$ cat config.mk
export PLATFORM = asap7
export DESIGN_NAME = work_packet_tx
export DESIGN_NICKNAME = d
export VERILOG_FILES = /design/src/rtl/work_packet_tx.sv
export SDC_FILE = /design/constraint.sdc
export NUM_CORES = 1
export LEC_CHECK = 0
export BUFFER_PORTS_ARGS = -buffer_cell BUFx2_ASAP7_75t_R
export CAP_MARGIN = 10
export CORE_MARGIN = 2
export CORE_UTILIZATION = 58
export CORNER = WC
export CTS_CLUSTER_SIZE = 40
export DETAILED_ROUTE_END_ITERATION = 8
export PLACE_DENSITY = 0.86
export SLEW_MARGIN = 20
export SYNTH_ARGS = -nofsm -noshare
export SYNTH_HDL_FRONTEND = slang
export SYNTH_SLANG_ARGS = --single-unit
$ cat constraint.sdc
# times in ps, capacitances in fF
create_clock -name comm_clk -period 530 [get_ports comm_clk]
set_input_delay 79.5 -clock comm_clk [delete_from_list [all_inputs] [get_ports comm_clk]]
set_output_delay 79.5 -clock comm_clk [all_outputs]
set_load 1 [all_outputs]
$ cat src/rtl/work_packet_tx.sv
// UART transmitter for the miner work packet: latches one 416-bit job and sends it
// as 52 back-to-back 8N1 frames, most significant byte of midstate first.
module work_packet_tx #(
  parameter int baud_rate    = 9600,
  parameter int sys_clk_freq = 12000000
) (
  input  logic         comm_clk,
  input  logic         reset,
  input  logic         start,
  input  logic [255:0] midstate,
  input  logic [95:0]  work_data,
  input  logic [31:0]  nonce_min,
  input  logic [31:0]  nonce_max,
  output logic         tx_serial,
  output logic         busy,
  output logic         done,
  output logic [5:0]   byte_index
);

  localparam int CLKS_PER_BIT = sys_clk_freq / baud_rate;
  localparam int CW = (CLKS_PER_BIT > 2) ? $clog2(CLKS_PER_BIT) : 1;
  localparam logic [CW-1:0] BAUD_LAST = CW'(CLKS_PER_BIT - 1);
  localparam logic [5:0] LAST_BYTE = 6'd51;

  localparam logic [1:0] IDLE  = 2'd0;
  localparam logic [1:0] START = 2'd1;
  localparam logic [1:0] DATA  = 2'd2;
  localparam logic [1:0] STOP  = 2'd3;

  generate
    if (CLKS_PER_BIT < 2) begin : g_bad_clks_per_bit
      $error("work_packet_tx: sys_clk_freq/baud_rate must be at least 2");
    end
  endgenerate

  logic [1:0]    state_reg;
  logic [CW-1:0] baud_reg;
  logic [2:0]    bit_reg;
  logic [415:0]  shift_reg;
  logic [7:0]    cur_byte;
  logic [2:0]    bit_next;
  logic          baud_last;

  // The byte on the line always sits in the top 8 bits of the shift register.
  assign cur_byte  = shift_reg[415:408];
  assign bit_next  = bit_reg + 3'd1;
  assign baud_last = (baud_reg == BAUD_LAST);

  always_ff @(posedge comm_clk) begin
    if (reset) begin
      state_reg  <= IDLE;
      baud_reg   <= '0;
      bit_reg    <= '0;
      tx_serial  <= 1'b1;
      busy       <= 1'b0;
      done       <= 1'b0;
      byte_index <= '0;
    end else begin
      done <= 1'b0;
      case (state_reg)
        IDLE: begin
          if (start) begin
            shift_reg <= {midstate, work_data, nonce_min, nonce_max};
            state_reg <= START;
            baud_reg  <= '0;
            tx_serial <= 1'b0;
            busy      <= 1'b1;
          end
        end
        START: begin
          if (baud_last) begin
            baud_reg  <= '0;
            bit_reg   <= '0;
            tx_serial <= cur_byte[0];
            state_reg <= DATA;
          end else begin
            baud_reg <= baud_reg + CW'(1);
          end
        end
        DATA: begin
          if (baud_last) begin
            baud_reg <= '0;
            if (bit_reg == 3'd7) begin
              tx_serial <= 1'b1;
              state_reg <= STOP;
            end else begin
              bit_reg   <= bit_next;
              tx_serial <= cur_byte[bit_next];
            end
          end else begin
            baud_reg <= baud_reg + CW'(1);
          end
        end
        STOP: begin
          if (baud_last) begin
            baud_reg <= '0;
            if (byte_index == LAST_BYTE) begin
              state_reg  <= IDLE;
              busy       <= 1'b0;
              done       <= 1'b1;
              byte_index <= '0;
              tx_serial  <= 1'b1;
            end else begin
              // Next start bit follows the stop bit directly, no idle gap.
              byte_index <= byte_index + 6'd1;
              shift_reg  <= {shift_reg[407:0], 8'h00};
              tx_serial  <= 1'b0;
              state_reg  <= START;
            end
          end else begin
            baud_reg <= baud_reg + CW'(1);
          end
        end
        default: state_reg <= IDLE;
      endcase
    end
  end

endmodule

## Word-level counts from Yosys, hierarchy flattened

Cells that the tools add are included.

| word-level totals | value |
|---|---|
| bits in registers | 441 |
| bits of input ports | 419 |
| output and inout bits | 9 |
| logic and storage cells | 72 |

| operators by class | value |
|---|---|
| $add $sub $neg | 3 |
| order comparisons | 1 |
| equality and inequality tests | 14 |
| muxes and demuxes | 32 |
| bitwise logic cells | 3 |
| reduce and logical (&&, ||, !) cells | 11 |

Operators by type and width:

| cell | number |
|---|---|
| $mux 416 | 3 |
| $pmux 416 s2 | 1 |
| $mux 11 | 2 |
| $pmux 11 s2 | 1 |
| $ne 2x2->1 const B | 8 |
| $reduce_and 4->1 | 3 |
| $add 11x1->11 const B | 1 |
| $eq 11x11->1 const B | 1 |
| $mux 1 | 11 |
| $mux 2 | 5 |
| $reduce_and 5->1 | 2 |
| $mux 3 | 3 |
| $pmux 2 s4 | 1 |
| $add 6x1->6 const B | 1 |
| $eq 6x6->1 const B | 1 |
| $mux 6 | 1 |
| $pmux 3 s2 | 1 |
| $reduce_or 3->1 | 2 |
| $eq 2x2->1 const B | 2 |
| $lt 3x4->1 const B | 1 |
| $pmux 1 s4 | 1 |
| $reduce_bool 2->1 | 2 |
| $add 3x1->3 const B | 1 |
| $bmux 1 s3 | 1 |
| other kinds (6) | 8 |

## Depth between registers and ports, before layout

Gate-level depths: netlist of run 1.

| logic depth | value |
|---|---|
| depth in word-level cells | 6 |
| mapped depth | 9 |
| mapped depth without buffers | 5 |

## Worst setup path before layout of run 1

OpenSTA, ideal clock, no wires.

| timing path | value |
|---|---|
| path type | register -> register |
| start | register baud_reg[7] |
| end | register shift_reg[380] |
| setup time | 10.9 ps |
| arrival | 450.6 ps |
| data required time | 519.1 ps |
| setup slack | 68.6 ps |
| cell stages (with the launch flop) | 9 |
| path buffers | 3 |
| period minus slack after synthesis | 461.4 ps |
| cells stage by stage | DFFHQNx1 INVx1 AND3x1 AO31x2 BUFx2 BUFx2 BUFx2 AND3x1 AOI21x1 |

| on the way | value |
|---|---|
| cells in the longest elaborated chain, start to end | 3 |

Ends and longest elaborated chain:

| element | RTL line | source |
|---|---|---|
| start: declaration | 37 | `logic [CW-1:0] baud_reg;` |
| start signal: assignment | 77 | `baud_reg <= baud_reg + CW'(1);` |
| start signal: assignment | 91 | `baud_reg <= baud_reg + CW'(1);` |
| start signal: assignment | 111 | `baud_reg <= baud_reg + CW'(1);` |
| $eq 11x11->1 | 47 | `assign baud_last = (baud_reg == BAUD_LAST);` |
| $ne 2x2->1 (no source line) | -- |  |
| $reduce_and 5->1 (no source line) | -- |  |
| end signal: assignment | 63 | `shift_reg <= {midstate, work_data, nonce_min, nonce_max};` |
| end signal: assignment | 106 | `shift_reg <= {shift_reg[407:0], 8'h00};` |
| end: declaration | 39 | `logic [415:0] shift_reg;` |

No other way between the ends.
A chain may end at the register's enable or synchronous reset.

## Worst setup path in the final report of run 1

| timing path | value |
|---|---|
| start | register byte_index[2] |
| end | register shift_reg[212] |

| on the way | value |
|---|---|
| cells in the longest elaborated chain, start to end | 3 |

Ends and longest elaborated chain:

| element | RTL line | source |
|---|---|---|
| start: declaration | 17 | `output logic [5:0] byte_index` |
| start signal: assignment | 105 | `byte_index <= byte_index + 6'd1;` |
| $eq 6x6->1 | 97 | `if (byte_index == LAST_BYTE) begin` |
| $ne 2x2->1 (no source line) | -- |  |
| $reduce_and 5->1 (no source line) | -- |  |

No other way between the ends.

==> results of run 1 <==
## through the flow
step,cells,total power (W)
finish,2991,0.00195
global route,2991,0.00200
CTS,2991,0.00195
detailed placement,2931,0.00138
global placement,2931,0.00137
floorplan,2497,0.00132
## cells by family after synthesis
family	after synthesis
AO/OA/AOI/OAI	872
XOR/XNOR	1
buffers and inverters	278
flip-flops	441
AND/OR/NAND/NOR	905
## metal layers
layer,global-route usage,vias up,share of wire
M7,0,-,0
M6,0,0,0
M5,0.0430,2,0.070
M4,0.0465,319,0.13
M3,0.207,1401,0.46
M2,0.233,12300,0.34
M1,-,9229,-
## area by class of cell
| class | count | area, um^2 |
|---|---|---|
| fillers | 2603 | 199 |
| multi-input cells | 1778 | 170 |
| flip-flops and latches | 441 | 129 |
| repair buffers | 524 | 40.7 |
| clock buffers | 34 | 9.94 |
| well taps | 174 | 5.07 |
| inverters | 31 | 1.36 |
| clock inverters | 9 | 0.758 |
## synth_stat cells (3+ instances only)
cell / count / area, um^2
AND2x2: 8 / 0.700
OA21x2: 12 / 1.22
AND3x1: 423 / 37.0
BUFx3: 8 / 0.700
AO32x1: 10 / 1.17
AOI21x1: 416 / 48.5
BUFx6f: 25 / 3.65
OR2x2: 4 / 0.350
OR3x1: 14 / 1.22
NOR2x1: 422 / 36.9
OA211x2: 7 / 0.816
AO21x1: 418 / 36.6
BUFx2: 178 / 13.0
DFFHQNx1: 441 / 129
OR4x1: 11 / 1.12
NOR3x1: 3 / 0.481
AND4x1: 6 / 0.612
BUFx12f: 35 / 9.19
NAND2x1: 9 / 0.787
INVx1: 31 / 1.36
## where the power goes
group / leakage [nW] / internal (W) / switching [W] / total (W)
clock: 228 / 0.000320 / 0.000272 / 0.000592
combinational: 2340 / 0.000158 / 0.000126 / 0.000286
sequential: 1420 / 0.000974 / 0.0000947 / 0.00107
total: 3990 / 0.00145 / 0.000493 / 0.00195
## final timing paths
check	startpoint	endpoint	slack, ps
worst max-delay path	byte_index[2]	shift_reg[212]	14
worst min-delay path	reset	byte_index[5]	12
worst max register to register	byte_index[2]	shift_reg[212]	14
worst min register to register	shift_reg[330]	shift_reg[330]	77
## timing repair
action / in CTS / in global routing
endpoints found under the setup margin: 0 / 0
hold endpoints to repair: 9 / 0
resized for setup: 0 / 0
hold buffers: 17 / 0
## worst register-to-register path, stage delays in order (launching register included)
cell	delay (ps)
DFFHQNx1	86
NAND2x1	22
OR5x1	87
AO32x2	76
BUFx6f	53
BUFx6f	61
AND3x1	73
AOI21x1	19
==> flow_metrics.py, run 1 <==
metrics = {
    "sta": {
        "hold_violations": 0,
        "whs_ps": 12.3,
        "timing.final.max_slew_violations": 0,
        "clock_skew_ps": 18.3,
        "slew_headroom": 0.247,
        "setup_tns_ps": 0,
        "grt_setup_unrepaired": "no",
        "fin_crit_sh": 0.974,
        "maxClockFrequency_ghz": 1.94,
        "setup_slack_ps": 13.8,
        "tightestPinTransition_ps": 241,
        "layout_min_cycle_time_ps": 516,
        "setup_viol": 0,
    },
    "worst_setup_path": {
        "path_cells": "NAND2x1, OR5x1, AO32x2, BUFx6f, BUFx6f, AND3x1, AOI21x1",
        "cp_num_cells": 7,
        "critical_path_buf_inv_count": 2,
        "crit_top_cell": "BUFx6f",
        "crit_family": "simple AND/OR/NAND/NOR gates",
        "reg2regPathDepth": 7,
        "required_ps": 632,
        "cp_slowest_cell": "OR5x1",
        "worstSetupStartpointType": "register",
        "cp_max_fo": 58,
        "critPathCaptureType": "register",
        "crit_type": "reg2reg",
        "slowest_delay_ps": 87,
        "cp.arrival_ps": 618,
    },
    "power_and_ir_drop": {
        "peakVddDrop_mv": 2.61,
        "p_leak_nw": 3990,
        "power_density_nw_per_um2": 5470,
    },
    "yosys": {
        "ys.flop_type": "DFFHQNx1",
        "synth_comb_area_leader": "compound AO/OA/AOI/OAI gates",
        "synth-compound-area-share": 0.275,
        "yosys_warnings": 1,
        "ys_types": 31,
        "netlist_instances": 2497,
        "ys_seq_area_frac": 0.394,
        "synth_seq_cells": 441,
        "synthAdderAreaFrac": 0,
        "ys_async_sr_fraction": 0,
        "synth-simple-area-share": 0.245,
        "synth_xor_area_frac": 0.000491,
        "synth.avg_cell_area_um2": 0.131,
        "syn_area_um2": 326,
        "synth_fp_nets": 2916,
    },
    "finish": {
        "design_area_um2": 356,
        "antennaDiodeCount": 0,
        "fin_nets": 3220,
        "layout-drive-gt1-share": 0.215,
        "layout_commonest_cell": "BUFx2",
        "finalCoreUtilization": 0.641,
        "area_growth_syn_to_layout_pct": 9.18,
        "largest_reg_flops": 416,
        "layout_common_cells": "475 x BUFx2, 441 x DFFHQNx1, 423 x AND3x1, 421 x NOR2x1, 418 x AO21x1",
    },
    "place": {
        "place_area_um2": 344,
        "port_buffers": 427,
        "dpl.hpwl_um": 5310,
        "dp_slack_ps": 38.1,
        "gp_congestion": 0.593,
    },
    "global_route": {
        "grt_max_degree": 84,
        "grt_usage": 0.108,
        "grt_pass1_wl_um": 11100,
        "grt_overflow_total": 0,
        "first_global_vias": 21600,
    },
    "hold_path": {
        "hp-class": "in2reg",
        "holdPathStages": 4,
    },
    "floorplanning": {
        "pin_count": 428,
        "start_util": 0.588,
        "dieArea_um2": 769,
        "core-area_um2": 556,
        "die_x_um": 27.7,
        "rows": 87,
        "die_y_um": 27.7,
    },
    "cts": {
        "cts_setup_buffers": 0,
        "clockBufferDepth": 3,
        "clkTransAtPathRegs_ps": 25,
        "numCtsBuffers": 25,
        "htree_levels": 1,
        "cts_sinks": 441,
        "clk_latency_ps": 141,
        "cts_tree": "built",
        "ctsRootBufferMaster": "BUFx8",
    },
    "routing": {
        "drtPass1Iterations": 4,
        "vias": 23200,
        "wire_per_inst_um": 2.40,
        "dr_wl_m3_um": 3320,
        "wl_um": 7180,
        "m2_length_um": 2440,
        "m4_length_um": 920,
        "drtIter0Drc": 903,
        "ant_nets": 0,
        "drc_errors": 0,
        "drt-vias-per-instance": 7.76,
    },
    "status": {
        "status": "finished, final reports clean",
    },
    "run": {
        "drv_cap": 0,
    },
}
No activity file was read; power rests on OpenSTA's default activity.
==> inputs of run 2 (changes only) <==
REMOVE_ABC_BUFFERS = 1   (was not set)
==> flow_metrics.py, run 2 (synthesis results as in run 1) <==
metrics = {
    "worst_setup_path": {
        "slowest_delay_ps": 108,
        "path_cells": "NOR2x1, AND3x1, AO31x2, BUFx6f, BUFx6f, AND3x1, AOI21x1",
        "cp_max_fo": 58,
        "critical_path_buf_inv_count": 2,
        "r2r_end": "shift_reg[77]",
        "worstSetupStartpointType": "register",
        "reg2regPathDepth": 7,
        "rrSetupSlack_ps": 19,
        "crit_type": "reg2reg",
        "r2r_start": "baud_reg[6]",
        "crit_family": "simple AND/OR/NAND/NOR gates",
        "cp.arrival_ps": 635,
        "required_ps": 654,
        "cp_slowest_cell": "DFFHQNx1",
        "critPathCaptureType": "register",
    },
    "cts": {
        "htree_levels": 1,
        "ctsRootBufferMaster": "BUFx8",
        "cts_tree": "built",
        "clk_latency_ps": 140,
        "cts-resized-gates": 0,
        "clockBufferDepth": 3,
        "cts_sinks": 441,
        "numCtsBuffers": 25,
        "clkTransAtPathRegs_ps": 24,
    },
    "sta": {
        "fin_crit_sh": 0.964,
        "clock_skew_ps": 16.9,
        "grt_setup_unrepaired": "no",
        "slew_headroom": 0.362,
        "setup_tns_ps": 0,
        "setup_viol": 0,
        "timing.final.max_slew_violations": 0,
        "maxClockFrequency_ghz": 1.96,
        "layout_min_cycle_time_ps": 511,
        "tightestPinTransition_ps": 204,
        "hold_violations": 0,
    },
    "routing": {
        "wl_um": 7020,
        "routed.top_layer": "M5",
        "drtPass1Iterations": 6,
        "m4_length_um": 955,
        "drtIter0Drc": 802,
        "ant_nets": 0,
        "vias": 23500,
        "m2_length_um": 2370,
        "drt-vias-per-instance": 7.82,
        "dr_wl_m3_um": 3260,
        "wire_per_inst_um": 2.34,
        "drc_errors": 0,
    },
    "power_and_ir_drop": {
        "finalPower_w": 0.00194,
        "power_density_nw_per_um2": 5430,
        "p_leak_nw": 3980,
        "peakVddDrop_mv": 2.44,
    },
    "global_route": {
        "grt_pass1_wl_um": 11000,
        "grt_max_degree": 69,
        "grt_overflow_total": 0,
        "first_global_vias": 21600,
        "grt_usage": 0.105,
    },
    "hold_path": {
        "hold_end": "shift_reg[4]",
        "holdPathStages": 3,
        "hp-class": "in2reg",
        "min_from": "nonce_max[4]",
    },
    "finish": {
        "fin_nets": 3228,
        "largest_reg_flops": 416,
        "design_area_um2": 357,
        "antennaDiodeCount": 0,
        "finalCoreUtilization": 0.642,
        "area_growth_syn_to_layout_pct": 9.26,
        "layout_commonest_cell": "BUFx2",
        "layout-drive-gt1-share": 0.218,
        "layout_common_cells": "482 x BUFx2, 441 x DFFHQNx1, 423 x AND3x1, 421 x NOR2x1, 418 x AO21x1",
    },
    "run": {
        "drv_cap": 0,
    },
    "floorplanning": {
        "die_y_um": 27.7,
        "pin_count": 428,
        "rows": 87,
        "start_util": 0.588,
        "dieArea_um2": 769,
        "core-area_um2": 556,
        "die_x_um": 27.7,
    },
    "place": {
        "gp_congestion": 0.570,
        "dpl.hpwl_um": 5200,
        "place_area_um2": 345,
        "port_buffers": 427,
    },
    "status": {
        "status": "finished, final reports clean",
    },
}
[run 2: what timing repair did]
action | CTS | global route
hold buffers | 13 | 2
setup buffers | 0 | 0
setup endpoints to repair | 0 | 0
endpoints found under the hold margin | 9 | 2
[run 2: layer usage]
layer  track usage  vias up
M5          0.0354        0
M3           0.205     1495
M1               -     9247
M6               0        0
M7               0        -
M4          0.0416      297
M2           0.233    12400
[run 2: cell type report]
cell class	instances	area, um^2
inverter	31	1.36
timing repair buffer	532	41.1
multi-input combinational	1778	170
clock inverter	6	0.539
tap	174	5.07
sequential	441	129
fill	2570	199
clock buffer	39	9.94
[run 2: worst max path at each step]
stage               cells past startpoint     startpoint  slack [ps]        endpoint
finish                                  7    baud_reg[6]          19   shift_reg[77]
global route                            7   baud_reg[10]           8  shift_reg[160]
CTS                                     7   baud_reg[10]          31  shift_reg[151]
detailed placement                      7  byte_index[3]          41  shift_reg[192]
global placement                        7  byte_index[2]          50  shift_reg[168]
floorplan                               5   state_reg[1]      -10102    shift_reg[0]
[run 2: worst min-delay path: stages]
cell	delay, ps
BUFx2	24
BUFx2	28
AO32x1	34
[run 2: power breakdown]
part | switching (W) | total (W) | internal (W)
clock network | 0.000269 | 0.000581 | 0.000311
registers | 0.0000944 | 0.00107 | 0.000974
logic | 0.000126 | 0.000286 | 0.000158
total | 0.000490 | 0.00194 | 0.00144
[run 2: through the flow]
stage | setup slack (ps) | cells | hold slack, ps
after floorplan | -10102 | 2250 | 70.8
after global placement | 50.4 | 2941 | 77.1
after detailed placement | 40.8 | 2941 | 77.2
after CTS | 31.2 | 2999 | 0.204
after global routing | 7.54 | 3001 | 0.00884
final | 19.0 | 3001 | 6.13
==> inputs of run 3 (changes only) <==
ABC_AREA = 1   (was not set)
CORE_UTILIZATION = 57   (was 58)
PLACE_DENSITY = 0.85   (was 0.86)
==> flow_metrics.py, run 3 <==
metrics = {
    "hold_path": {
        "hp-class": "in2reg",
        "hold_end": "shift_reg[209]",
        "holdPathStages": 4,
        "min_from": "midstate[49]",
    },
    "sta": {
        "timing.final.max_slew_violations": 0,
        "setup_viol": 33,
        "clock_skew_ps": 15.9,
        "setup_tns_ps": -103,
        "fin_crit_sh": 1.02,
        "tightestPinTransition_ps": 267,
        "slew_headroom": 0.166,
        "layout_min_cycle_time_ps": 539,
        "setup_slack_ps": -8.71,
        "hold_violations": 0,
        "maxClockFrequency_ghz": 1.86,
    },
    "global_route": {
        "first_global_vias": 24300,
        "grt_pass1_wl_um": 12300,
        "grt_overflow_total": 0,
        "grt_usage": 0.118,
        "grt_max_degree": 99,
    },
    "routing": {
        "m4_length_um": 997,
        "m2_length_um": 2670,
        "wl_um": 7990,
        "drt-vias-per-instance": 7.52,
        "vias": 25700,
        "drtIter0Drc": 946,
        "drc_errors": 0,
        "wire_per_inst_um": 2.34,
        "ant_nets": 0,
        "dr_wl_m3_um": 3890,
        "drtPass1Iterations": 5,
    },
    "finish": {
        "layout_common_cells": "847 x BUFx2, 830 x AO21x1, 441 x DFFHQNx1, 434 x NOR2x1, 419 x OAI21x1",
        "area_growth_syn_to_layout_pct": 20.9,
        "multi_input_area_um2": 173,
        "final_cells": 3413,
        "largest_reg_flops": 416,
        "seqCellArea_um2": 129,
        "antennaDiodeCount": 0,
        "fillerInstances": 2421,
        "layout-drive-gt1-share": 0.301,
        "fin_nets": 3640,
        "layout_commonest_cell": "BUFx2",
    },
    "power_and_ir_drop": {
        "pwr-share-clk": 0.154,
        "p_comb_frac": 0.385,
        "p_sw_w": 0.00123,
        "finalPower_w": 0.00367,
        "peakVddDrop_mv": 3.62,
        "power_density_nw_per_um2": 9450,
        "switching_share": 0.335,
        "pwr-share-seq": 0.461,
        "p_leak_nw": 4430,
        "power.internal_w": 0.00244,
    },
    "place": {
        "port_buffers": 427,
        "gp_congestion": 0.583,
        "dpl.hpwl_um": 5320,
        "placed_cells": 2971,
    },
    "yosys": {
        "synth.cells.most_frequent": "830 x AO21x1, 441 x DFFHQNx1, 434 x NOR2x1",
        "ys_async_sr_fraction": 0,
        "yosys_warnings": 1,
        "ys.flop_type": "DFFHQNx1",
        "synth.avg_cell_area_um2": 0.127,
        "synthTopCellsByArea": "DFFHQNx1 40%, AO21x1 23%, OAI21x1 15%",
        "syn_area_um2": 322,
        "netlist_instances": 2527,
        "synth_most_common_cell": "AO21x1",
        "synth_area_leader_cell": "DFFHQNx1",
        "ys_types": 26,
        "synth_seq_cells": 441,
        "ys_seq_area_frac": 0.400,
        "synth.top_cell.area_share": 0.400,
    },
    "floorplanning": {
        "die_x_um": 27.8,
        "dieArea_um2": 771,
        "start_util": 0.578,
        "pin_count": 428,
        "rows": 87,
        "core-area_um2": 557,
        "die_y_um": 27.8,
    },
    "status": {
        "violations": "setup timing",
        "status": "complete, but fails checks",
    },
    "worst_setup_path": {
        "reg2regPathDepth": 8,
        "r2r_start": "baud_reg[3]",
        "worstSetupStartpointType": "register",
        "required_ps": 630,
        "cp_max_fo": 43,
        "critPathCaptureType": "register",
        "crit_type": "reg2reg",
        "r2r_end": "shift_reg[322]",
        "cp.arrival_ps": 638,
        "rrSetupSlack_ps": -9,
    },
    "run": {
        "drv_cap": 0,
    },
    "cts": {
        "cts_sinks": 441,
        "htree_levels": 1,
        "clk_latency_ps": 137,
        "clockBufferDepth": 3,
        "ctsRootBufferMaster": "BUFx8",
        "clkTransAtPathRegs_ps": 25,
        "cts_tree": "built",
        "numCtsBuffers": 25,
    },
}
-- run 3: worst max-delay path by stage --
stage | from | to | slack, ps | depth (start not counted)
2_1_floorplan | state_reg[1] | shift_reg[408] | -6814 | 6
3_3_place_gp | baud_reg[0] | shift_reg[315] | 42 | 9
3_5_place_dp | baud_reg[0] | shift_reg[342] | 30 | 9
4_1_cts | baud_reg[0] | shift_reg[217] | 16 | 9
5_1_grt | baud_reg[3] | shift_reg[245] | -14 | 8
6_report | baud_reg[3] | shift_reg[322] | -9 | 8
-- run 3: cell type report --
class,count,share of cell area
Sequential cell,441,0.331
Timing Repair Buffer,902,0.179
Tap cell,174,0.0130
Multi-Input combinational cell,1808,0.445
Inverter,43,0.00495
Clock buffer,36,0.0241
Clock inverter,9,0.00262
-- run 3: metrics by stage --
step	hold slack (ps)	utilization	worst slack, ps	instance area [um^2]
floorplan	70.8	-	-6814	304
global placement	83.1	0.625	42.3	348
detailed placement	84.7	0.625	30.1	348
CTS	0.0188	0.691	15.6	385
global route	-0.634	0.698	-14.5	389
finish	4.08	0.698	-8.71	389
-- run 3: critical path, stage by stage (launching register included) --
cell and delay, ps:
DFFHQNx1 102, INVx1 40, NOR3x1 42, NAND3x2 56, NAND2x2 30, BUFx6f 46, BUFx10 71, AO21x1 52
OAI21x1 16
-- run 3: routing by layer --
layer,vias to the layer above,global-route usage
M4,294,0.0388
M6,2,0
M3,1710,0.241
M7,-,0
M1,10000,-
M2,13600,0.259
M5,2,0.0373
-- run 3: repair_timing --
item | in CTS | in global routing
hold buffers | 362 | 28
setup buffers | 0 | 3
setup endpoints to repair | 0 | 27
hold endpoints to repair | 354 | 28
resized for setup | 0 | 3
-- run 3: power groups by stage --
stage               sequential, W  combinational (W)  clock, W
CTS                       0.00169            0.00139  0.000570
global placement          0.00171            0.00131         0
finish                    0.00169            0.00141  0.000567
floorplan                 0.00169            0.00145         0
detailed placement        0.00172            0.00135         0
global route              0.00171            0.00148  0.000591
-- run 3: logic make-up (layout without fill, tap and decap cells) --
family          after synthesis  in the layout  synth area share
simple gates                516            516             0.145
compound gates             1289           1289             0.392
buf+inv                     278            990            0.0619
xor+xnor                      3              3           0.00150
flops                       441            441             0.400
